This design was run with modified .lib files in place of the original ASAP7 PDK's. Gate delays, capacitances and power were changed (see the excerpt below), so these are not the results of the original ASAP7. The PDK's .lef, .gds and wire RC files are unchanged.

**src/rtl/led_env_pkg.sv**
```systemverilog
// Shared types and default constants for the LED envelope generator.
// Duty math is carried one bit wider than duty so sums can be saturated.
package led_env_pkg;

    localparam int DUTY_W = 14;
    localparam int CALC_W = 15;

    localparam int DEF_PERIOD   = 10000;
    localparam int DEF_PEAK     = 10000;
    localparam int DEF_SUS_LVL  = 5000;
    localparam int DEF_ATK_STEP = 20;
    localparam int DEF_DEC_STEP = 5;
    localparam int DEF_REL_STEP = 10;

    typedef enum logic [2:0] {
        ST_IDLE,
        ST_ATTACK,
        ST_DECAY,
        ST_SUSTAIN,
        ST_RELEASE
    } env_state_t;

endpackage

```
**src/rtl/frame_timer.sv**
```systemverilog
// Free-running frame counter 0..PERIOD-1; tick marks the last cycle of a frame.
module frame_timer #(
    parameter int PERIOD = 10000
) (
    input  logic clk,
    input  logic rst_n,
    output logic tick
);

    localparam int CNT_W = (PERIOD > 1) ? $clog2(PERIOD) : 1;
    localparam logic [CNT_W-1:0] LAST = CNT_W'(PERIOD - 1);

    logic [CNT_W-1:0] count_reg;
    logic [CNT_W-1:0] count_next;

    assign tick       = (count_reg == LAST);
    assign count_next = tick ? '0 : count_reg + 1'b1;

    always_ff @(posedge clk or negedge rst_n) begin
        if (!rst_n) begin
            count_reg <= '0;
        end else begin
            count_reg <= count_next;
        end
    end

endmodule

```
**src/rtl/led_envelope_gen.sv**
```systemverilog
// ADSR-style envelope for an LED PWM stage; state and duty advance once per frame.
module led_envelope_gen
    import led_env_pkg::*;
#(
    parameter int PERIOD   = DEF_PERIOD,
    parameter int PEAK     = DEF_PEAK,
    parameter int SUS_LVL  = DEF_SUS_LVL,
    parameter int ATK_STEP = DEF_ATK_STEP,
    parameter int DEC_STEP = DEF_DEC_STEP,
    parameter int REL_STEP = DEF_REL_STEP
) (
    input  logic              clk,
    input  logic              rst_n,
    input  logic              key_on,
    output logic [DUTY_W-1:0] duty,
    output logic              frame_tick,
    output logic              busy
);

    localparam logic [CALC_W-1:0] PEAK_C = CALC_W'(PEAK);
    localparam logic [CALC_W-1:0] SUS_C  = CALC_W'(SUS_LVL);
    localparam logic [CALC_W-1:0] ATK_C  = CALC_W'(ATK_STEP);
    localparam logic [CALC_W-1:0] DEC_C  = CALC_W'(DEC_STEP);
    localparam logic [CALC_W-1:0] REL_C  = CALC_W'(REL_STEP);
    localparam logic [DUTY_W-1:0] PEAK_D = DUTY_W'(PEAK);

    env_state_t        state_reg;
    env_state_t        state_next;
    logic [DUTY_W-1:0] duty_reg;
    logic [DUTY_W-1:0] duty_next;
    logic [CALC_W-1:0] duty_wide;
    logic [CALC_W-1:0] duty_calc;
    logic [CALC_W-1:0] attack_sum;
    logic              tick;

    frame_timer #(
        .PERIOD(PERIOD)
    ) u_timer (
        .clk  (clk),
        .rst_n(rst_n),
        .tick (tick)
    );

    assign duty_wide  = {1'b0, duty_reg};
    assign attack_sum = duty_wide + ATK_C;
    // Final clamp keeps duty inside 0..PEAK even if a step overshoots.
    assign duty_next  = (duty_calc > PEAK_C) ? PEAK_D : duty_calc[DUTY_W-1:0];

    always_ff @(posedge clk or negedge rst_n) begin
        if (!rst_n) begin
            state_reg <= ST_IDLE;
            duty_reg  <= '0;
        end else begin
            state_reg <= state_next;
            duty_reg  <= duty_next;
        end
    end

    always_comb begin
        state_next = state_reg;
        duty_calc  = duty_wide;
        if (tick) begin
            // Attack is entered from IDLE and RELEASE alike, starting at the current duty.
            if (key_on && (state_reg == ST_IDLE || state_reg == ST_ATTACK
                           || state_reg == ST_RELEASE)) begin
                if (attack_sum >= PEAK_C) begin
                    duty_calc  = PEAK_C;
                    state_next = ST_DECAY;
                end else begin
                    duty_calc  = attack_sum;
                    state_next = ST_ATTACK;
                end
            end else if (key_on && state_reg == ST_DECAY) begin
                if (duty_wide <= SUS_C + DEC_C) begin
                    duty_calc  = SUS_C;
                    state_next = ST_SUSTAIN;
                end else begin
                    duty_calc  = duty_wide - DEC_C;
                end
            end else if (key_on && state_reg == ST_SUSTAIN) begin
                duty_calc  = SUS_C;
            end else if (!key_on && state_reg != ST_IDLE) begin
                if (duty_wide <= REL_C) begin
                    duty_calc  = '0;
                    state_next = ST_IDLE;
                end else begin
                    duty_calc  = duty_wide - REL_C;
                    state_next = ST_RELEASE;
                end
            end
        end
    end

    always_comb begin
        duty       = duty_reg;
        frame_tick = tick;
        busy       = (state_reg != ST_IDLE);
    end

endmodule

```
**config.mk**
```make
export PLATFORM = asap7
export DESIGN_NAME = led_envelope_gen
export DESIGN_NICKNAME = d
export VERILOG_FILES = /design/src/rtl/led_env_pkg.sv /design/src/rtl/frame_timer.sv /design/src/rtl/led_envelope_gen.sv
export SDC_FILE = /design/constraint.sdc
export NUM_CORES = 1
export LEC_CHECK = 0
export BC_NLDM_LIB_FILES = /design/modified/asap7sc7p5t_AO_RVT_FF_nldm_211120.lib /design/modified/asap7sc7p5t_INVBUF_RVT_FF_nldm_220122.lib /design/modified/asap7sc7p5t_OA_RVT_FF_nldm_211120.lib /design/modified/asap7sc7p5t_SIMPLE_RVT_FF_nldm_211120.lib /design/modified/asap7sc7p5t_SEQ_RVT_FF_nldm_220123.lib
export BUFFER_PORTS_ARGS = -buffer_cell BUFx3_ASAP7_75t_R
export CORE_UTILIZATION = 51
export CORNER = BC
export CTS_CLUSTER_DIAMETER = 30
export DETAILED_ROUTE_END_ITERATION = 8
export GPL_ROUTABILITY_DRIVEN = 0
export PLACE_DENSITY = 0.73
export SYNTH_ARGS = -nofsm -noshare
export SYNTH_HDL_FRONTEND = slang
export SYNTH_SLANG_ARGS = --single-unit
```
**constraint.sdc**
```tcl
# times in ps, capacitances in fF
create_clock -name clk -period 370 [get_ports clk]
set_clock_uncertainty 5 [all_clocks]
set_input_delay 18.5 -clock clk [delete_from_list [all_inputs] [get_ports clk]]
set_output_delay 18.5 -clock clk [all_outputs]
set_load 3 [all_outputs]
```
**asap7_excerpts/config.mk**
```make
# From asap7/config.mk (excerpt)
# A value set with ?= is a default, which the design's own settings replace.
export DONT_USE_CELLS          = *x1p*_ASAP7* *xp*_ASAP7*
export DONT_USE_CELLS          += SDF* ICG*
export IO_PLACER_H             ?= M4
export IO_PLACER_V             ?= M5
export PLACE_DENSITY ?= 0.60
export MIN_ROUTING_LAYER       ?= M2
export MIN_CLK_ROUTING_LAYER   ?= M4
export MAX_ROUTING_LAYER       ?= M7
```
**asap7_excerpts/tech.lef**
```lef
# From asap7/lef/asap7_tech_1x_201209.lef (excerpt)
LAYER M2
  TYPE ROUTING ;
  DIRECTION HORIZONTAL ;
  WIDTH 0.018 ;
  PITCH 0.045 0.036 ;
END M2
LAYER M3
  TYPE ROUTING ;
  DIRECTION VERTICAL ;
  PITCH 0.036 ;
  WIDTH 0.018 ;
END M3
LAYER M4
  TYPE ROUTING ;
  DIRECTION HORIZONTAL ;
  PITCH 0.048 ;
  WIDTH 0.024 ;
END M4
LAYER M5
  TYPE ROUTING ;
  DIRECTION VERTICAL ;
  PITCH 0.048 ;
  WIDTH 0.024 ;
END M5
LAYER M6
  TYPE ROUTING ;
  DIRECTION HORIZONTAL ;
  PITCH 0.064 ;
  WIDTH 0.032 ;
END M6
LAYER M7
  TYPE ROUTING ;
  DIRECTION VERTICAL ;
  PITCH 0.064 ;
  WIDTH 0.032 ;
  TYPE ROUTING ;
  DIRECTION VERTICAL ;
END M7
# From asap7/lef/asap7sc7p5t_28_R_1x_220121a.lef (excerpt)
SITE asap7sc7p5t
  CLASS CORE ;
  SIZE 0.054 BY 0.270 ;
END asap7sc7p5t
```
**asap7_excerpts/setRC.tcl**
```tcl
# From asap7/setRC.tcl (excerpt)
# kohm/um and fF/um, for estimates until the routed wires are extracted.
set_layer_rc -layer M2 -resistance 4.62311E-02 -capacitance 1.84542E-01
set_layer_rc -layer M3 -resistance 3.63251E-02 -capacitance 1.53955E-01
set_layer_rc -layer M4 -resistance 2.03083E-02 -capacitance 1.89434E-01
set_layer_rc -layer M5 -resistance 1.93005E-02 -capacitance 1.71593E-01
set_layer_rc -layer M6 -resistance 1.18619E-02 -capacitance 1.76146E-01
set_layer_rc -layer M7 -resistance 1.25311E-02 -capacitance 1.47030E-01
set_wire_rc -signal -resistance 3.23151E-02 -capacitance 1.73323E-01
set_wire_rc -clock -resistance 5.13971E-02 -capacitance 1.44549E-01
```
**asap7_excerpts/modified/cells.lib**
```liberty
/* Modified .lib (not the original ASAP7 values) */
/* Excerpt of the modified library that the flow read. It holds, for a selection of cell families,
   the type with the most instances after synthesis (run 1). Some cells of the worst setup path
   after synthesis (run 1) are included. Delay tables are given for some arcs of that path, cut to
   the rows and columns near its slews and loads. Further tables are examples, with their first few
   index points only. Units and nominal conditions, the same in each file, are given once.
   Everything else is left out. */
/* /design/modified/asap7sc7p5t_AO_RVT_FF_nldm_211120.lib (modified) */
library (asap7sc7p5t_AO_RVT_FF_nldm_211120) {
  delay_model : table_lookup;
  capacitive_load_unit (1,ff);
  leakage_power_unit : "1pW";
  time_unit : "1ps";
  voltage_unit : "1V";
  input_threshold_pct_fall : 50;
  input_threshold_pct_rise : 50;
  nom_voltage : 0.77;
  output_threshold_pct_fall : 50;
  output_threshold_pct_rise : 50;
  slew_lower_threshold_pct_fall : 10;
  slew_lower_threshold_pct_rise : 10;
  slew_upper_threshold_pct_fall : 90;
  slew_upper_threshold_pct_rise : 90;
  lu_table_template (delay_template_7x7_x1) {
    variable_1 : input_net_transition;
    variable_2 : total_output_net_capacitance;
  }
  power_lut_template (power_template_7x7_x1) {
    variable_1 : input_transition_time;
    variable_2 : total_output_net_capacitance;
  }
  cell (AO21x1_ASAP7_75t_R) {
    area : 0.08748;
    leakage_power () {
      value : 157.469;
    }
    pin (Y) {
      direction : output;
      function : "(A1 * A2) + (B)";
      internal_power () {
        related_pin : "B";
        when : "(!A1 * !A2)";
        rise_power (power_template_7x7_x1) {
          index_1 ("5, 10, 20");
          index_2 ("0.72, 1.44, 2.88");
          values ( \
            "0.0747378, 0.0782538, 0.081303", \
            "0.0711492, 0.0740424, 0.0771984", \
            "0.069048, 0.0716706, 0.0750036" \
          );
        }
      }
    }
    pin (A1) {
      direction : input;
      capacitance : 0.75021;
    }
    pin (A2) {
      direction : input;
      capacitance : 0.767349;
    }
    pin (B) {
      direction : input;
      capacitance : 0.7677;
    }
  }
  cell (AOI21x1_ASAP7_75t_R) {
    area : 0.11664;
    pin (Y) {
      direction : output;
      function : "(!A1 * !B) + (!A2 * !B)";
      timing () {
        related_pin : "A1";
        timing_sense : negative_unate;
        timing_type : combinational;
        cell_fall (delay_template_7x7_x1) {
          index_1 ("10, 20, 40");
          index_2 ("5.76, 11.52");
          values ( \
            "24.6408, 40.338", \
            "28.7942, 44.4979", \
            "36.6908, 53.0685" \
          );
        }
      }
    }
    pin (A1) {
      direction : input;
      capacitance : 1.50015;
    }
    pin (A2) {
      direction : input;
      capacitance : 1.31862;
    }
    pin (B) {
      direction : input;
      capacitance : 1.50236;
    }
  }
}
/* /design/modified/asap7sc7p5t_INVBUF_RVT_FF_nldm_220122.lib (modified) */
library (asap7sc7p5t_INVBUF_RVT_FF_nldm_211120) {
  lu_table_template (delay_template_7x7_x1) {
    variable_1 : input_net_transition;
    variable_2 : total_output_net_capacitance;
  }
  cell (BUFx3_ASAP7_75t_R) {
    area : 0.08748;
    leakage_power () {
      value : 208.744;
    }
    pin (Y) {
      direction : output;
      function : "A";
    }
    pin (A) {
      direction : input;
      capacitance : 0.610291;
    }
  }
  cell (BUFx6f_ASAP7_75t_R) {
    area : 0.1458;
    pin (Y) {
      direction : output;
      function : "A";
      timing () {
        related_pin : "A";
        timing_sense : positive_unate;
        timing_type : combinational;
        cell_rise (delay_template_7x7_x1) {
          index_1 ("10, 20, 40");
          index_2 ("2.88, 5.76, 11.52, 23.04");
          values ( \
            "20.4083, 23.1125, 27.7717, 36.4005", \
            "24.4646, 27.2002, 31.8795, 40.5606", \
            "30.0218, 32.8339, 37.6306, 46.3086" \
          );
        }
      }
    }
    pin (A) {
      direction : input;
      capacitance : 1.17318;
    }
  }
  cell (INVx1_ASAP7_75t_R) {
    area : 0.04374;
    leakage_power () {
      value : 35.2255;
    }
    pin (Y) {
      direction : output;
      function : "!A";
      timing () {
        related_pin : "A";
        timing_sense : negative_unate;
        timing_type : combinational;
        cell_rise (delay_template_7x7_x1) {
          index_1 ("5, 10, 20");
          index_2 ("0.72, 1.44, 2.88");
          values ( \
            "7.1558, 9.8767, 15.2047", \
            "9.19217, 12.1936, 17.4976", \
            "12.074, 16.0609, 22.3433" \
          );
        }
      }
    }
    pin (A) {
      direction : input;
      capacitance : 0.820459;
    }
  }
}
/* /design/modified/asap7sc7p5t_OA_RVT_FF_nldm_211120.lib (modified) */
library (asap7sc7p5t_OA_RVT_FF_nldm_211120) {
  lu_table_template (delay_template_7x7_x1) {
    variable_1 : input_net_transition;
    variable_2 : total_output_net_capacitance;
  }
  cell (OA21x2_ASAP7_75t_R) {
    area : 0.10206;
    leakage_power () {
      value : 113.657;
    }
    pin (Y) {
      direction : output;
      function : "(A1 * B) + (A2 * B)";
      timing () {
        related_pin : "A2";
        timing_sense : positive_unate;
        timing_type : combinational;
        cell_rise (delay_template_7x7_x1) {
          index_1 ("10, 20");
          index_2 ("2.88, 5.76, 11.52");
          values ( \
            "26.4016, 32.4268, 43.398", \
            "30.1547, 36.1826, 47.148" \
          );
        }
      }
    }
    pin (A1) {
      direction : input;
      capacitance : 0.667826;
    }
    pin (A2) {
      direction : input;
      capacitance : 0.700369;
    }
    pin (B) {
      direction : input;
      capacitance : 0.687227;
    }
  }
}
/* /design/modified/asap7sc7p5t_SIMPLE_RVT_FF_nldm_211120.lib (modified) */
library (asap7sc7p5t_SIMPLE_RVT_FF_nldm_250407) {
  lu_table_template (delay_template_7x7) {
    variable_1 : input_net_transition;
    variable_2 : total_output_net_capacitance;
  }
  power_lut_template (power_template_7x7) {
    variable_1 : input_transition_time;
    variable_2 : total_output_net_capacitance;
  }
  cell (AND2x2_ASAP7_75t_R) {
    area : 0.08748;
    cell_leakage_power : 103.27;
    leakage_power () {
      value : 103.27;
    }
    pin (Y) {
      direction : output;
      function : "(A * B)";
    }
    pin (A) {
      direction : input;
      capacitance : 0.486353;
    }
    pin (B) {
      direction : input;
      capacitance : 0.496229;
    }
  }
  cell (AND3x4_ASAP7_75t_R) {
    area : 0.20412;
    pin (Y) {
      direction : output;
      function : "(A * B * C)";
      timing () {
        related_pin : "A";
        timing_sense : positive_unate;
        timing_type : combinational;
        cell_rise (delay_template_7x7) {
          index_1 ("5, 10, 20");
          index_2 ("2.88, 5.76");
          values ( \
            "24.3894, 28.198", \
            "26.1562, 29.9631", \
            "29.7266, 33.5181" \
          );
        }
      }
    }
    pin (A) {
      direction : input;
      capacitance : 0.933324;
    }
    pin (B) {
      direction : input;
      capacitance : 0.895011;
    }
    pin (C) {
      direction : input;
      capacitance : 0.925523;
    }
  }
  cell (NAND2x1_ASAP7_75t_R) {
    area : 0.08748;
    cell_leakage_power : 134.362;
    leakage_power () {
      value : 134.362;
    }
    pin (Y) {
      direction : output;
      function : "(!A) + (!B)";
      timing () {
        related_pin : "A";
        timing_sense : negative_unate;
        timing_type : combinational;
        cell_rise (delay_template_7x7) {
          index_1 ("5, 10, 20");
          index_2 ("0.72, 1.44, 2.88");
          values ( \
            "6.66925, 8.39119, 11.7384", \
            "8.07882, 9.81105, 13.181", \
            "10.5731, 12.6342, 16.137" \
          );
        }
      }
    }
    pin (A) {
      direction : input;
      capacitance : 1.34872;
    }
    pin (B) {
      direction : input;
      capacitance : 1.35069;
    }
  }
  cell (NOR2x1_ASAP7_75t_R) {
    area : 0.08748;
    cell_leakage_power : 39.4507;
    leakage_power () {
      value : 39.4507;
    }
    pin (Y) {
      direction : output;
      function : "(!A * !B)";
      timing () {
        related_pin : "A";
        timing_sense : negative_unate;
        timing_type : combinational;
        cell_rise (delay_template_7x7) {
          index_1 ("5, 10, 20");
          index_2 ("0.72, 1.44");
          values ( \
            "7.34494, 9.38989", \
            "8.66425, 10.7745", \
            "10.3639, 12.8799" \
          );
        }
      }
    }
    pin (A) {
      direction : input;
      capacitance : 1.34001;
    }
    pin (B) {
      direction : input;
      capacitance : 1.35815;
    }
  }
  cell (OR3x1_ASAP7_75t_R) {
    area : 0.08748;
    cell_leakage_power : 101.201;
    leakage_power () {
      value : 101.201;
    }
    pin (Y) {
      direction : output;
      function : "(A) + (B) + (C)";
      timing () {
        related_pin : "A";
        timing_sense : positive_unate;
        timing_type : combinational;
        cell_rise (delay_template_7x7) {
          index_1 ("5, 10");
          index_2 ("0.72, 1.44, 2.88");
          values ( \
            "9.58611, 11.5835, 15.3272", \
            "10.9365, 12.9364, 16.6873" \
          );
        }
      }
    }
    pin (A) {
      direction : input;
      capacitance : 0.627547;
    }
    pin (B) {
      direction : input;
      capacitance : 0.58866;
    }
    pin (C) {
      direction : input;
      capacitance : 0.620417;
    }
  }
  cell (TIEHIx1_ASAP7_75t_R) {
    area : 0.04374;
    cell_leakage_power : 1.08971;
    leakage_power () {
      value : 1.08971;
    }
    pin (H) {
      direction : output;
      function : "1";
    }
  }
  cell (XNOR2x2_ASAP7_75t_R) {
    area : 0.16038;
    cell_leakage_power : 259.333;
    leakage_power () {
      value : 259.333;
    }
    pin (Y) {
      direction : output;
      function : "(A * B) + (!A * !B)";
      timing () {
        related_pin : "A";
        timing_sense : non_unate;
        timing_type : combinational;
        cell_rise (delay_template_7x7) {
          index_1 ("5, 10, 20");
          index_2 ("1.44, 2.88");
          values ( \
            "23.8456, 26.4531", \
            "25.1743, 27.788", \
            "27.4998, 30.1102" \
          );
        }
      }
      internal_power () {
        related_pin : "B";
        rise_power (power_template_7x7) {
          index_1 ("5, 10, 20");
          index_2 ("1.44, 2.88, 5.76");
          values ( \
            "0.755943, 0.767873, 0.777998", \
            "0.748722, 0.759938, 0.770682", \
            "0.744344, 0.755784, 0.766628" \
          );
        }
      }
    }
    pin (A) {
      direction : input;
      capacitance : 1.20129;
    }
    pin (B) {
      direction : input;
      capacitance : 1.12592;
    }
  }
}
/* /design/modified/asap7sc7p5t_SEQ_RVT_FF_nldm_220123.lib (modified) */
library (asap7sc7p5t_SEQ_RVT_FF_nldm_220123) {
  lu_table_template (delay_template_7x7) {
    variable_1 : input_net_transition;
    variable_2 : total_output_net_capacitance;
  }
  power_lut_template (passive_power_template_7x1) {
    variable_1 : input_transition_time;
  }
  cell (DFFASRHQNx1_ASAP7_75t_R) {
    area : 0.37908;
    leakage_power () {
      value : 169.697;
    }
    pin (QN) {
      direction : output;
      function : "IQN";
      timing () {
        related_pin : "CLK";
        timing_sense : non_unate;
        timing_type : rising_edge;
        cell_rise (delay_template_7x7) {
          index_1 ("5, 10");
          index_2 ("0.72, 1.44, 2.88");
          values ( \
            "38.4217, 42.0948, 48.1576", \
            "39.9974, 43.681, 49.7467" \
          );
        }
      }
    }
    pin (CLK) {
      direction : input;
      capacitance : 0.437742;
      internal_power () {
        when : "(!D * !RESETN * !SETN * !QN)";
        rise_power (passive_power_template_7x1) {
          index_1 ("5, 10, 20");
          values ( \
            "0.17394, 0.171423, 0.168985" \
          );
        }
      }
    }
    pin (D) {
      direction : input;
      capacitance : 0.542383;
    }
    pin (RESETN) {
      direction : input;
      capacitance : 0.698531;
    }
    pin (SETN) {
      direction : input;
      capacitance : 1.01308;
    }
    ff (IQN,IQNN) {
      clear : "!SETN";
      clocked_on : "CLK";
      next_state : "!D";
      preset : "!RESETN";
    }
  }
}
```
(results with the modified .lib)
== After elaboration in Yosys (flattened, before gate mapping) ==
Cells that the tools add are included.

* Add/subtract/negate cells: 4
* Magnitude comparators: 4
* Equality and inequality tests: 7
* Multiplexer cells: 17
* Reductions and logical operators: 11

{| class="wikitable"
|+ Operators by type and width
! kind !! number
|-
| 15-bit two-way mux || 8
|-
| 14-bit two-way mux || 2
|-
| 3-bit two-way mux || 6
|-
| 14-bit by 5-bit adder with 15-bit output, second input constant || 1
|-
| 15-bit by 14-bit >= comparator with 1-bit output, second input constant || 1
|-
| 15-bit by 14-bit greater-than comparator with 1-bit output, second input constant || 1
|-
| 14-bit by 3-bit subtractor with 15-bit output, second input constant || 1
|-
| 14-bit by 4-bit subtractor with 15-bit output, second input constant || 1
|-
| 14-bit by 1-bit adder with 14-bit output, second input constant || 1
|-
| 14-bit equality test, second input constant || 1
|-
| 14-bit by 13-bit <= comparator with 1-bit output, second input constant || 1
|-
| 14-bit by 4-bit <= comparator with 1-bit output, second input constant || 1
|-
| 3-bit by 2-bit equality test with 1-bit output, second input constant || 2
|-
| 3-bit nonzero test || 2
|-
| 1-bit logical AND || 4
|-
| 4-bit AND reduction || 1
|-
| 3-bit by 1-bit equality test with 1-bit output, second input constant || 1
|-
| 3-bit equality test, second input constant || 1
|-
| 3-bit logical NOT || 1
|-
| 3-bit by 2-bit != test with 1-bit output, second input constant || 1
|-
| 3-bit != test, second input constant || 1
|-
| 1-bit logical OR || 2
|-
| 2-bit two-way mux || 1
|-
| 1-bit logical NOT || 1
|}

* Register bits after elaboration: 31
* Input port bits: 3
* Output and inout port bits: 16

== Depth between registers and ports, before layout ==
Gate-level depths: netlist (run 1).

* Depth after elaboration: 9
* Mapped depth: 12

== By module ==
From an unflattened synthesis (run 1), not the netlist that was laid out.

* Cell total of the unflattened synthesis: 357
* Area total of the unflattened synthesis: 46.641 µm²

{| class="wikitable"
|+ Modules (own cells, without submodules)
! module !! instances !! cells each !! area each (µm²) !! seq. area each (µm²)
|-
| led_envelope_gen || 1 || 298 || 35.983 || 6.444
|-
| frame_timer || 1 || 59 || 10.658 || 5.307
|}

== Worst setup path before layout (run 1) ==
Ideal clock, no wire load.

* Kind: register -> register
* Start: reg duty_reg[10] (netlist: duty[10])
* End: reg duty_reg[1] (netlist: duty[1])
* Arrival time: 387.0 ps
* Required time: 349.6 ps
* Slack: -37.5 ps
* Cell stages (with the launch flop): 12
* Path buffers: 2
* Cells stage by stage: DFFASRHQNx1 BUFx6f AND4x2 OA211x2 AOI21x1 OA211x2 OA31x2 AOI21x1 AND4x2 OA21x2 BUFx12f AND3x4

* Longest elaborated chain between the ends: 9

{| class="wikitable"
|+ Ends and longest elaborated chain
! element !! RTL line !! RTL
|-
| from (decl) || led_envelope_gen.sv:29 || <nowiki>logic [DUTY_W-1:0] duty_reg;</nowiki>
|-
| from (signal assigned) || led_envelope_gen.sv:55 || <nowiki>duty_reg <= duty_next;</nowiki>
|-
| branches (longest 6 deep; another with 14-bit by 5-bit adder with 15-bit output) || -- ||
|-
| 15-bit two-way mux (*) || led_envelope_gen.sv:62 || <nowiki>if (tick) begin</nowiki>
|-
| 15-bit by 14-bit greater-than comparator with 1-bit output || led_envelope_gen.sv:47 || <nowiki>assign duty_next = (duty_calc > PEAK_C) ? PEAK_D : duty_calc[DUTY_W-1:0];</nowiki>
|-
| 14-bit two-way mux (*) || led_envelope_gen.sv:47 ||
|-
| via duty_next[1] || led_envelope_gen.sv:30 || <nowiki>logic [DUTY_W-1:0] duty_next;</nowiki>
|}

Mark *: on every way through the listed nets, which the timed path passes.
A chain may end at the register's enable or synchronous reset.

== Worst setup path after layout (run 1) ==
* Start: reg duty_reg[5] (netlist: duty[5])
* End: reg duty_reg[0] (netlist: duty[0])

The elaborated chain is that of the path after synthesis.

== Cells and area after synthesis (run 1), for the excerpt's cell types ==
{| class="wikitable"
|+ Instances and area
! cell !! number !! area of all instances (µm²)
|-
| DFFASRHQNx1 || 31 || 11.751
|-
| AO21x1 || 28 || 2.449
|-
| INVx1 || 25 || 1.094
|-
| AND2x2 || 22 || 1.925
|-
| OR3x1 || 22 || 1.925
|-
| OA21x2 || 17 || 1.735
|-
| NAND2x1 || 17 || 1.487
|-
| BUFx3 || 15 || 1.312
|-
| NOR2x1 || 15 || 1.312
|-
| XNOR2x2 || 13 || 2.085
|-
| AOI21x1 || 11 || 1.283
|-
| BUFx6f || 4 || 0.583
|-
| AND3x4 || 2 || 0.408
|-
| TIEHIx1 || 1 || 0.044
|-
| types not in the excerpt (27) || 136 || 15.994
|-
| all cells || 359 || 45.388
|}

== Slew, load and delay along the worst setup path after synthesis (run 1) ==
Ideal clock, no wire load.

* Kind: register -> register
* Clock arrival at the launching flip-flop: 0.0 ps

{| class="wikitable"
|+ Arcs
! cell !! pins !! transitions !! slew at the input (ps) !! output load (fF) !! arc delay (ps) !! arrival at the output (ps)
|-
| DFFASRHQNx1 || CLK -> QN || rise -> rise || 0.0 || 1.17 || 39.2 || 39.2
|-
| BUFx6f || A -> Y || rise -> rise || 17.2 || 7.21 || 27.3 || 66.4
|-
| AND4x2 || C -> Y || rise -> rise || 17.3 || 2.35 || 38.5 || 105.0
|-
| OA211x2 || B -> Y || rise -> rise || 19.6 || 2.79 || 35.5 || 140.5
|-
| AOI21x1 || A1 -> Y || rise -> fall || 20.2 || 6.10 || 29.8 || 170.3
|-
| OA211x2 || B -> Y || fall -> fall || 45.0 || 1.06 || 52.3 || 222.6
|-
| OA31x2 || A1 -> Y || fall -> fall || 14.5 || 1.32 || 25.8 || 248.4
|-
| AOI21x1 || A2 -> Y || fall -> rise || 14.7 || 2.26 || 19.0 || 267.3
|-
| AND4x2 || D -> Y || rise -> rise || 30.5 || 2.06 || 39.0 || 306.3
|-
| OA21x2 || A2 -> Y || rise -> rise || 18.2 || 2.96 || 29.6 || 335.9
|-
| BUFx12f || A -> Y || rise -> rise || 18.2 || 9.16 || 26.3 || 362.2
|-
| AND3x4 || A -> Y || rise -> rise || 14.9 || 0.54 || 24.8 || 387.0
|}

* Arrival time: 387.0 ps
* Required time: 349.6 ps
* Slack: -37.5 ps

(results with the modified .lib)
==> results.py, run 1 <==
metrics = {
    "hold_path": {
        "hold_path_class": "in -> async",
    },
    "die": {
        "io_pins": 19,
        "die_w_um": 11.43,
        "rows": 34,
        "initial_core_util_pct": 52.62,
        "die_y_um": 11.43,
        "die_area_sq_um": 130.7,
        "core-area_sq_um": 86.26,
    },
    "drt": {
        "wl_um": 1161,
        "wire_per_inst_um": 2.040,
        "drt-initial-drc-count": 129,
        "vias": 4107,
        "drt_pass1_iterations": 4,
        "drc": 0,
        "via_per_inst": 7.218,
        "postRouteAntennaNets": 0,
    },
    "run_status": {
        "violations": "negative setup slack",
        "status": "complete, but fails checks",
    },
    "global_routing": {
        "grt_max_degree": 32,
        "grt_overflow_total": 0,
        "grt_pass1_vias": 3817,
        "track_usage_pct": 10.56,
        "grt_pass1_wl_um": 1818,
    },
    "clock_network": {
        "clk_pin_slew_worst_paths_ps": 32,
        "numCtsBuffers": 5,
        "clock-sinks": 31,
        "cts_tree": "done",
        "cts.path.max_buffers": 2,
        "clk_root_buffer_cell": "BUFx2",
        "h-tree-depth": 2,
        "insertion_delay_ps": 60,
    },
    "yosys": {
        "ys_ff_latch": 31,
        "seq_area_frac_synth_pct": 25.89,
        "netlist_area_sq_um": 45.39,
        "synth.distinct_cells": 41,
        "avgSynthCellArea_sq_um": 0.1264,
        "postSynthCellCount": 359,
        "yosysWarnings": 1,
    },
    "final_layout": {
        "drive_gt1_share_pct": 47.50,
        "area_delta_synth_final_pct": 29.94,
        "multi_input_area_sq_um": 29.95,
        "diodes": 0,
        "n_fill_cell": 463,
        "layout_common_cells": "118 x BUFx3, 31 x DFFASRHQNx1, 31 x TIEHIx1, 26 x AO21x1, 25 x INVx1",
        "mostFrequentLayoutCell": "BUFx3",
        "seq_area_sq_um": 11.75,
        "nNetsFinal": 504,
    },
    "placement": {
        "hpwl_um": 919.9,
        "place_ws_ps": -25.27,
        "port_buffers": 18,
    },
    "timing": {
        "timing.final.ws_setup_ps": -30.65,
        "max_freq_mhz": 2496,
        "setup-tns-final_ps": -255.8,
        "fin_crit_ps": 400.6,
        "hold_violations": 0,
        "tightest_slew_ps": 145.8,
        "rsz0062_at_grt": "true",
        "finalSetupViolations": 12,
        "max_slew_margin_pct": 54.44,
        "drv_slew": 0,
        "min_period_over_period_pct": 108.3,
        "whs_ps": 16.96,
    },
    "worst_setup_path": {
        "crit_family": "compound AO/OA/AOI/OAI gates",
        "r2r_slack_ps": -31,
        "critical-path-max-stage-delay_ps": 61,
        "worstPathMaxFanout": 5,
        "crit_buf_inv": 2,
        "required_ps": 411,
        "startpoint_type": "flip-flop",
        "slowest_stage": "DFFASRHQNx1",
        "crit_path_end_kind": "flip-flop",
        "cp_common_cell": "OA21x2",
        "arrival_ps": 441,
        "crit_chain": "BUFx6f, OR4x1, OA21x2, OA21x2, AO31x2, AO222x2, AOI21x1, BUFx3, AND3x1, AND4x1, OA22x2",
        "critical_path_class": "reg -> reg",
        "startpoint": "duty[5]",
        "worstReg2RegStart": "duty[5]",
    },
    "power_and_ir_drop": {
        "pwr-share-clk_pct": 53.1,
        "p_int_mw": 0.09959,
        "power_frac_comb_pct": 19.4,
        "p_sw_mw": 0.06006,
        "p_per_area_nw_per_um2": 2708,
        "ir_drop_v": 0.001364,
        "p_sw_share_pct": 37.60,
        "power_frac_seq_pct": 27.5,
        "p_leak_nw": 65.54,
        "p_total_mw": 0.1597,
    },
    "run": {
        "drv_cap": 0,
    },
}
synth_stat cells (all sizes together):
library cell  number  area share [%]
XNOR2             13             4.6
OA31               3             1.4
NAND3              4             1.4
NOR3               2            0.71
AND4              12             2.8
DFFASRHQN         31              26
AO221              3            0.96
AO31               2             1.0
XOR2               5             1.8
OR5                1            0.26
BUF               27             6.0
TIEHI              1           0.096
OA21              17             3.8
AND3              24             5.1
AOI22              2            0.64
OA22               2            0.64
AOI221             1            0.45
OR4               17             3.8
AND2              24             4.9
NOR2              15             2.9
NAND2             17             3.3
AO222              1            0.39
AOI211             2            0.77
AO21              29             5.6
INV               25             2.4
OAI21             14             3.6
AND5               2            0.51
OR3               22             4.2
AO32               6             1.5
AO22               2            0.58
OA211             12             3.1
OR2               10             1.9
AOI21             11             2.8
path summary, 6_finish.rpt:
kind                                   endpoint  cells after the start
setup / recovery                        duty[0]                     11
hold / removal                     state_reg[1]                      3
setup reg to reg                        duty[0]                     11
hold reg to reg            u_timer.count_reg[3]                      1
max in group asynchronous              duty[12]                      3
min in group clk           u_timer.count_reg[3]                      1
area by class of cell:
type | count | area share (%)
inverter | 25 | 1.854
tie | 31 | 2.299
multi-input combinational | 276 | 50.78
tap | 68 | 3.362
clock buffer | 7 | 1.310
timing repair buffer | 131 | 20.47
sequential | 31 | 19.93
power by group through the flow:
stage / sequential, mW / combinational, mW / clock, mW
finish: 0.0439 / 0.0310 / 0.0848
global route: 0.0440 / 0.0324 / 0.0870
CTS: 0.0439 / 0.0304 / 0.0841
detailed placement: 0.0453 / 0.0299 / 0
global placement: 0.0452 / 0.0298 / 0
floorplan: 0.0438 / 0.0201 / 0
metal layers:
layer  vias to the layer above  global-route usage, %  routed length (um)
M5                           0                  1.182                  13
M7                           -                      0                   0
M3                         290                  23.15                 608
M2                        2242                  24.03                 394
M4                          24                  2.495                 145
M6                           0                      0                   0
M1                        1551                      -                   -
repair_timing:
action                     in CTS  in global routing
pin swaps                      17                  4
gates cloned                    1                  0
hold endpoints to repair       31                  0
gates resized for setup         1                  3
hold buffers                    2                  0
setup endpoints to repair      11                 12
setup buffers                   3                  2
logic make-up (layout without fill, tap and decap cells):
logic type      Yosys count  after routing  synth area share (%)
simple gates            150            150                 31.87
xor+xnor                 18             18                 6.360
other cells               1             31               0.09637
flops                    31             31                 25.89
buf+inv                  52            163                 8.384
compound gates          107            108                 27.40
per-stage QoR:
| stage | utilization [%] | cells | cell area (sq um) |
|---|---|---|---|
| 4_1_cts | 68.07 | 567 | 58.71 |
| 5_1_grt | 68.37 | 569 | 58.98 |
| 3_3_place_gp | 66.57 | 554 | 57.42 |
| 3_5_place_dp | 66.57 | 554 | 57.42 |
| 2_1_floorplan | - | 389 | 46.83 |
| 6_report | 68.37 | 569 | 58.98 |
worst register-to-register path, delay by kind of cell, from the launching register on:
family | cells | stage delay, ps
AOI/OAI and AO/OA | 6 | 175
buffers and inverters | 2 | 61
DFF | 1 | 61
and+or+nand+nor | 3 | 85
No activity file was read; power rests on OpenSTA's default activity.
==> run 2, diff against run 1 <==
--- a/config.mk
+++ b/config.mk
@@ -5,6 +5,7 @@
 export SDC_FILE = /design/constraint.sdc
 export NUM_CORES = 1
 export LEC_CHECK = 0
+export ABC_AREA = 1
 export BC_NLDM_LIB_FILES = /design/modified/asap7sc7p5t_AO_RVT_FF_nldm_211120.lib /design/modified/asap7sc7p5t_INVBUF_RVT_FF_nldm_220122.lib /design/modified/asap7sc7p5t_OA_RVT_FF_nldm_211120.lib /design/modified/asap7sc7p5t_SIMPLE_RVT_FF_nldm_211120.lib /design/modified/asap7sc7p5t_SEQ_RVT_FF_nldm_220123.lib
 export BUFFER_PORTS_ARGS = -buffer_cell BUFx3_ASAP7_75t_R
 export CORE_UTILIZATION = 51
(results with the modified .lib)
==> run 2 against run 1 <==
- the flow still finishes with violations (negative setup slack)
- non-clock buffer count decreased by 29
- synthesized cell count increased by 20%
- global-route usage decreased by 1.5 points
- design area increased by 8.1%
- area after synthesis increased by 14%
- total power increased by 1.2%
- sequential share of layout area decreased by 1.5 points
- register-to-register slack improved by 21 ps
- worst hold slack got worse by 3.6 ps
- sequential power decreased by 3%
- flip-flop and latch count unchanged
- critical path type unchanged
- critical endpoint is now duty[3]
- largest cell class unchanged
- largest power group unchanged
==> results.py, run 2 <==
metrics = {
    "final_layout": {
        "final_util_pct": 63.54,
        "nNetsFinal": 550,
        "area_delta_synth_final_pct": 23.22,
        "layout_common_cells": "108 x NAND2x1, 92 x BUFx3, 41 x INVx1, 35 x NOR2x1",
        "diodes": 0,
        "drive_gt1_share_pct": 37.96,
        "mostFrequentLayoutCell": "NAND2x1",
    },
    "clock_network": {
        "clk_pin_slew_worst_paths_ps": 38,
        "clock-sinks": 31,
        "h-tree-depth": 2,
        "cts_tree": "done",
        "clk_root_buffer_cell": "BUFx2",
        "numCtsBuffers": 5,
        "cts.path.max_buffers": 2,
        "insertion_delay_ps": 62,
    },
    "yosys": {
        "postSynthCellCount": 430,
        "ys_ff_latch": 31,
        "synth_most_common_cell": "NAND2x1",
        "ys.flop_type": "DFFASRHQNx1",
        "yosysWarnings": 1,
        "yosys-top-cells-count": "110 x NAND2x1, 44 x INVx1, 39 x NOR2x1",
        "yosys.area.top_type_share_pct": 22.71,
        "seq_area_frac_synth_pct": 22.71,
        "synth.distinct_cells": 34,
        "synth_top_area_cell": "DFFASRHQNx1",
        "netlist_area_sq_um": 51.74,
        "synthArstFlopShare_pct": 100.0,
        "synth_area_leaders": "DFFASRHQNx1 23%, NAND2x1 19%, XOR2x2 9.3%",
        "avgSynthCellArea_sq_um": 0.1203,
    },
    "drt": {
        "highest_layer": "M5",
        "drc": 0,
        "wl_um": 1065,
        "m2_length_um": 423,
        "via_per_inst": 6.154,
        "wire_per_inst_um": 1.712,
        "drt-initial-drc-count": 76,
        "dr_wl_m3_um": 543,
        "drt_pass1_iterations": 4,
        "vias": 3828,
        "postRouteAntennaNets": 0,
        "dr_wl_m4_um": 79,
    },
    "timing": {
        "min_period_over_period_pct": 102.7,
        "max_freq_mhz": 2631,
        "hold_violations": 0,
        "setup-tns-final_ps": -93.39,
        "timing.final.ws_setup_ps": -10.06,
        "max_slew_margin_pct": 55.45,
        "drv_slew": 0,
        "finalSetupViolations": 13,
        "rsz0062_at_grt": "true",
        "whs_ps": 13.34,
        "tightest_slew_ps": 142.6,
        "fin_crit_ps": 380.1,
    },
    "power_and_ir_drop": {
        "p_total_mw": 0.1617,
        "p_per_area_nw_per_um2": 2536,
        "ir_drop_v": 0.001303,
        "p_leak_nw": 74.50,
    },
    "global_routing": {
        "grt_pass1_vias": 3581,
        "grt_pass1_wl_um": 1726,
        "grt_overflow_total": 0,
        "grt_max_degree": 32,
        "track_usage_pct": 9.059,
    },
    "worst_setup_path": {
        "worstPathMaxFanout": 5,
        "startpoint_type": "flip-flop",
        "arrival_ps": 421,
        "required_ps": 411,
        "crit_path_end_kind": "flip-flop",
        "worstReg2RegStart": "duty[6]",
        "critical_path_class": "reg -> reg",
        "startpoint": "duty[6]",
    },
    "placement": {
        "port_buffers": 18,
        "hpwl_um": 858.6,
    },
    "die": {
        "die_y_um": 12.07,
        "core-area_sq_um": 100.3,
        "io_pins": 19,
        "initial_core_util_pct": 51.57,
        "rows": 37,
        "die_area_sq_um": 145.7,
        "die_w_um": 12.07,
    },
    "hold_path": {
        "hold_path_class": "in -> async",
    },
    "run": {
        "drv_cap": 0,
    },
    "run_status": {
        "status": "complete, but fails checks",
        "violations": "negative setup slack",
    },
}
run 2: cell count changes after synthesis, sizes merged, moves of 10 or more:
cell	previous run	this run
NOR2	15	42
NAND3	4	27
INV	25	60
OA211	12	0
AO21	29	10
AND2	24	8
XOR2	5	31
AND4	12	1
XNOR2	13	0
OR3	22	1
AND3	24	14
NAND2	17	120
run 2: power by group:
group | switching (mW) | internal (mW) | leakage [nW]
Clock | 0.0439 | 0.0629 | 1.36
Sequential | 0 | 0.0427 | 3.06
Combinational | 0.00902 | 0.00307 | 70.1
run 2: per-stage QoR:
step	cells	cell area (sq um)	setup WS [ps]
5_1_grt	622	63.76	-20.97
4_1_cts	615	62.88	-4.786
3_3_place_gp	594	60.43	-14.76
6_report	622	63.76	-10.06
3_5_place_dp	594	60.43	-18.22
2_1_floorplan	460	53.06	9.973
run 2: layout make-up:
type	instances	area (sq um)
Inverter	60	3.149
Sequential cell	31	11.75
Tap cell	74	2.158
Multi-Input combinational cell	316	34.95
Tie cell	31	1.356
Fill cell	547	36.58
Timing Repair Buffer	102	9.360
Clock buffer	8	1.035
run 2: critical path, stage by stage, from the launching register on:
cell,delay (ps)
DFFASRHQNx1,59
BUFx6f,34
INVx6,13
NAND2x2,8
NOR2x2,11
NAND2x1,11
OR2x6,25
XOR2x1,26
NAND3x2,20
AOI21x1,31
NAND3x1,31
NAND2x1,11
NAND2x1,10
OAI21x1,16
NAND2x2,19
NAND2x2,13
AOI21x1,15
run 2: logic make-up after synthesis:
group	synth area share, %
buffers and inverters	10.62
xor gates and xnor gates	9.637
other	0.08453
AOI/OAI and AO/OA	10.82
DFF	22.71
and+or+nand+nor	46.13
run 2: metal layers:
metal / track usage, % / vias up
M1: - / 1519
M5: 1.649 / 0
M3: 19.16 / 174
M2: 21.76 / 2116
M4: 1.297 / 19
M7: 0 / -
M6: 0 / 0
run 2: what timing repair did:
action | CTS | global route
hold buffers | 2 | 0
pin swaps | 15 | 9
gates cloned | 1 | 0
setup endpoints to repair | 13 | 13
resized for setup | 4 | 6
setup buffers | 10 | 7
hold endpoints to repair | 31 | 0
run 2: worst paths after layout:
kind,cells after the start,slack [ps],to
worst max-delay path,16,-10,duty[3]
worst min-delay path,3,13,state_reg[1]
worst max register to register,16,-10,duty[3]
worst min register to register,0,34,u_timer.count_reg[0]
max in group asynchronous,3,310,duty[3]
min in group clk,5,23,state_reg[1]
==> run 3, diff against run 2 <==
==> constraint.sdc (replaced) <==
# times in ps, capacitances in fF
create_clock -name clk -period 340 [get_ports clk]
set_clock_uncertainty 5 [all_clocks]
set_input_delay 17 -clock clk [delete_from_list [all_inputs] [get_ports clk]]
set_output_delay 17 -clock clk [all_outputs]
set_load 3 [all_outputs]
(results with the modified .lib)
==> run 3 against run 2 <==
- the run still ends with negative setup slack unresolved
- setup slack got worse by 23 ps
- routed wire length rose by 0.66%
- worst hold slack improved by 4.1 ps
- fmax rose by 1.9%
- non-clock buffer count rose by 23
- critical path depth did not move
- design area rose by 3.5%
- sequential power rose by 8.7%
- clock power fell by 13%
- flip-flop and latch count did not move
- sequential share of layout area fell by 0.62 points
- largest power group unchanged
- highest routed layer unchanged
==> results.py, run 3 (synthesis gave the netlist of run 2 again) <==
metrics = {
    "global_routing": {
        "grt_use_m3_pct": 19.90,
        "track_usage_pct": 9.266,
        "grt_most_used_layer": "M2",
        "grt_pass1_wl_um": 1756,
        "grt_pass1_vias": 3710,
        "m2_usage_pct": 22.28,
        "grt_overflow_total": 0,
        "use_m4_pct": 1.297,
        "grt_max_degree": 32,
    },
    "power_and_ir_drop": {
        "p_int_mw": 0.09980,
        "ir_drop_v": 0.001477,
        "p_sw_share_pct": 34.64,
        "p_leak_nw": 80.00,
        "p_per_area_nw_per_um2": 2316,
        "p_total_mw": 0.1528,
        "pwr-share-clk_pct": 60.8,
        "p_sw_mw": 0.05293,
        "power_frac_comb_pct": 8.8,
        "power_frac_seq_pct": 30.4,
    },
    "die": {
        "die_area_sq_um": 145.7,
        "rows": 37,
        "initial_core_util_pct": 51.57,
        "die_y_um": 12.07,
        "core-area_sq_um": 100.3,
        "io_pins": 19,
        "die_w_um": 12.07,
    },
    "drt": {
        "dr_wl_m4_um": 71,
        "wire_per_inst_um": 1.665,
        "via_per_inst": 6.061,
        "drt_pass1_iterations": 5,
        "vias": 3903,
        "postRouteAntennaNets": 0,
        "drt-initial-drc-count": 73,
        "drc": 0,
        "dr_wl_m3_um": 565,
        "m2_length_um": 421,
        "wl_um": 1072,
    },
    "timing": {
        "timing.final.ws_setup_ps": -32.82,
        "hold_violations": 0,
        "tightest_slew_ps": 144.9,
        "whs_ps": 17.46,
        "drv_slew": 0,
        "max_slew_margin_pct": 54.71,
        "fin_crit_ps": 372.8,
        "min_period_over_period_pct": 109.7,
        "max_freq_mhz": 2682,
        "rsz0062_at_grt": "true",
        "finalSetupViolations": 13,
    },
    "worst_setup_path": {
        "critical_path_class": "reg -> reg",
        "crit_path_end_kind": "flip-flop",
        "arrival_ps": 413,
        "r2r_cells": 16,
        "worstPathMaxFanout": 7,
        "startpoint_type": "flip-flop",
        "worstReg2RegStart": "duty[2]",
        "r2r_slack_ps": -33,
        "required_ps": 380,
        "r2r-end": "duty[6]",
    },
    "final_layout": {
        "drive_gt1_share_pct": 40.53,
        "n_fill_cell": 568,
        "fin_cells": 644,
        "layout_common_cells": "108 x NAND2x1, 108 x BUFx3, 41 x INVx1, 34 x NOR2x1",
        "nNetsFinal": 573,
        "multi_input_area_sq_um": 35.01,
        "diodes": 0,
        "seq_area_sq_um": 11.75,
        "area_delta_synth_final_pct": 27.53,
    },
    "clock_network": {
        "insertion_delay_ps": 60,
        "cts_tree": "done",
        "clk_pin_slew_worst_paths_ps": 32,
        "numCtsBuffers": 5,
        "h-tree-depth": 2,
        "clock-sinks": 31,
        "cts.path.max_buffers": 2,
        "clk_root_buffer_cell": "BUFx2",
    },
    "placement": {
        "dp.cells": 628,
        "hpwl_um": 899.5,
        "port_buffers": 18,
    },
    "run": {
        "drv_cap": 0,
    },
    "hold_path": {
        "hold_path_class": "in -> async",
    },
    "run_status": {
        "status": "complete, but fails checks",
        "violations": "negative setup slack",
    },
}
==> run 3: per-stage QoR <==
step / setup slack [ps] / TNS, ps / cell area [sq um] / util, %
4_1_cts: -30.74 / -369.2 / 65.90 / 65.68
5_1_grt: -43.70 / -526.7 / 65.99 / 65.77
6_report: -32.82 / -379.2 / 65.99 / 65.77
3_3_place_gp: -34.74 / -395.9 / 63.85 / 63.63
3_5_place_dp: -36.81 / -438.5 / 63.85 / 63.63
2_1_floorplan: -16.21 / -177.3 / 53.29 / -
==> run 3: worst max-delay path by stage <==
| stage | cells after the start | endpoint | startpoint |
|---|---|---|---|
| after CTS | 15 | duty[6] | duty[2] |
| after global placement | 17 | duty[10] | duty[6] |
| after floorplan | 14 | duty[1] | duty[2] |
| after global routing | 15 | duty[6] | duty[2] |
| after detailed placement | 17 | duty[9] | duty[6] |
| final | 16 | duty[6] | duty[2] |
==> run 3: per-layer routing <==
| metal | up-vias | share of wire (%) |
|---|---|---|
| M1 | 1564 | - |
| M2 | 2168 | 39 |
| M3 | 154 | 53 |
| M4 | 17 | 6.6 |
| M5 | 0 | 1.2 |
| M6 | 0 | 0 |
| M7 | - | 0 |
==> run 3: layout make-up <==
type,instances,area share [%]
sequential,31,17.81
tap,74,3.270
inverter,60,4.795
clock buffer,7,1.171
multi-input combinational,316,53.05
tie,31,2.055
timing repair buffer,125,17.85
==> run 3: repair_timing <==
item                                    4_1_cts  5_1_grt
pin swaps                                    22       10
hold buffers                                  2        0
endpoints found under the hold margin        31        0
gates cloned                                  1        0
endpoints found under the setup margin       13       13
gates resized for setup                       8        0
setup buffers                                 5        1
==> run 3: worst max-delay path, stage by stage (launching register included) <==
cell and delay [ps]:
DFFASRHQNx1 51, BUFx3 28, OAI21x1 34, BUFx3 37, NAND3x1 8, NAND2x1 10, AOI21x1 21, NAND3x2 16
AOI21x1 33, NAND2x1 17, NAND2x1 9, NAND2x1 15, NAND2x1 7, OR2x2 19, NOR2x2 10, NAND2x2 17
AOI21x1 15
==> run 3: power groups by stage <==
stage | Sequential [mW] | Combinational [mW] | Clock [mW]
after floorplan | 0.0479 | 0.00821 | 0
after global placement | 0.0479 | 0.0128 | 0
after detailed placement | 0.0479 | 0.0129 | 0
after CTS | 0.0464 | 0.0134 | 0.0931
after global routing | 0.0464 | 0.0143 | 0.0970
final | 0.0464 | 0.0135 | 0.0929
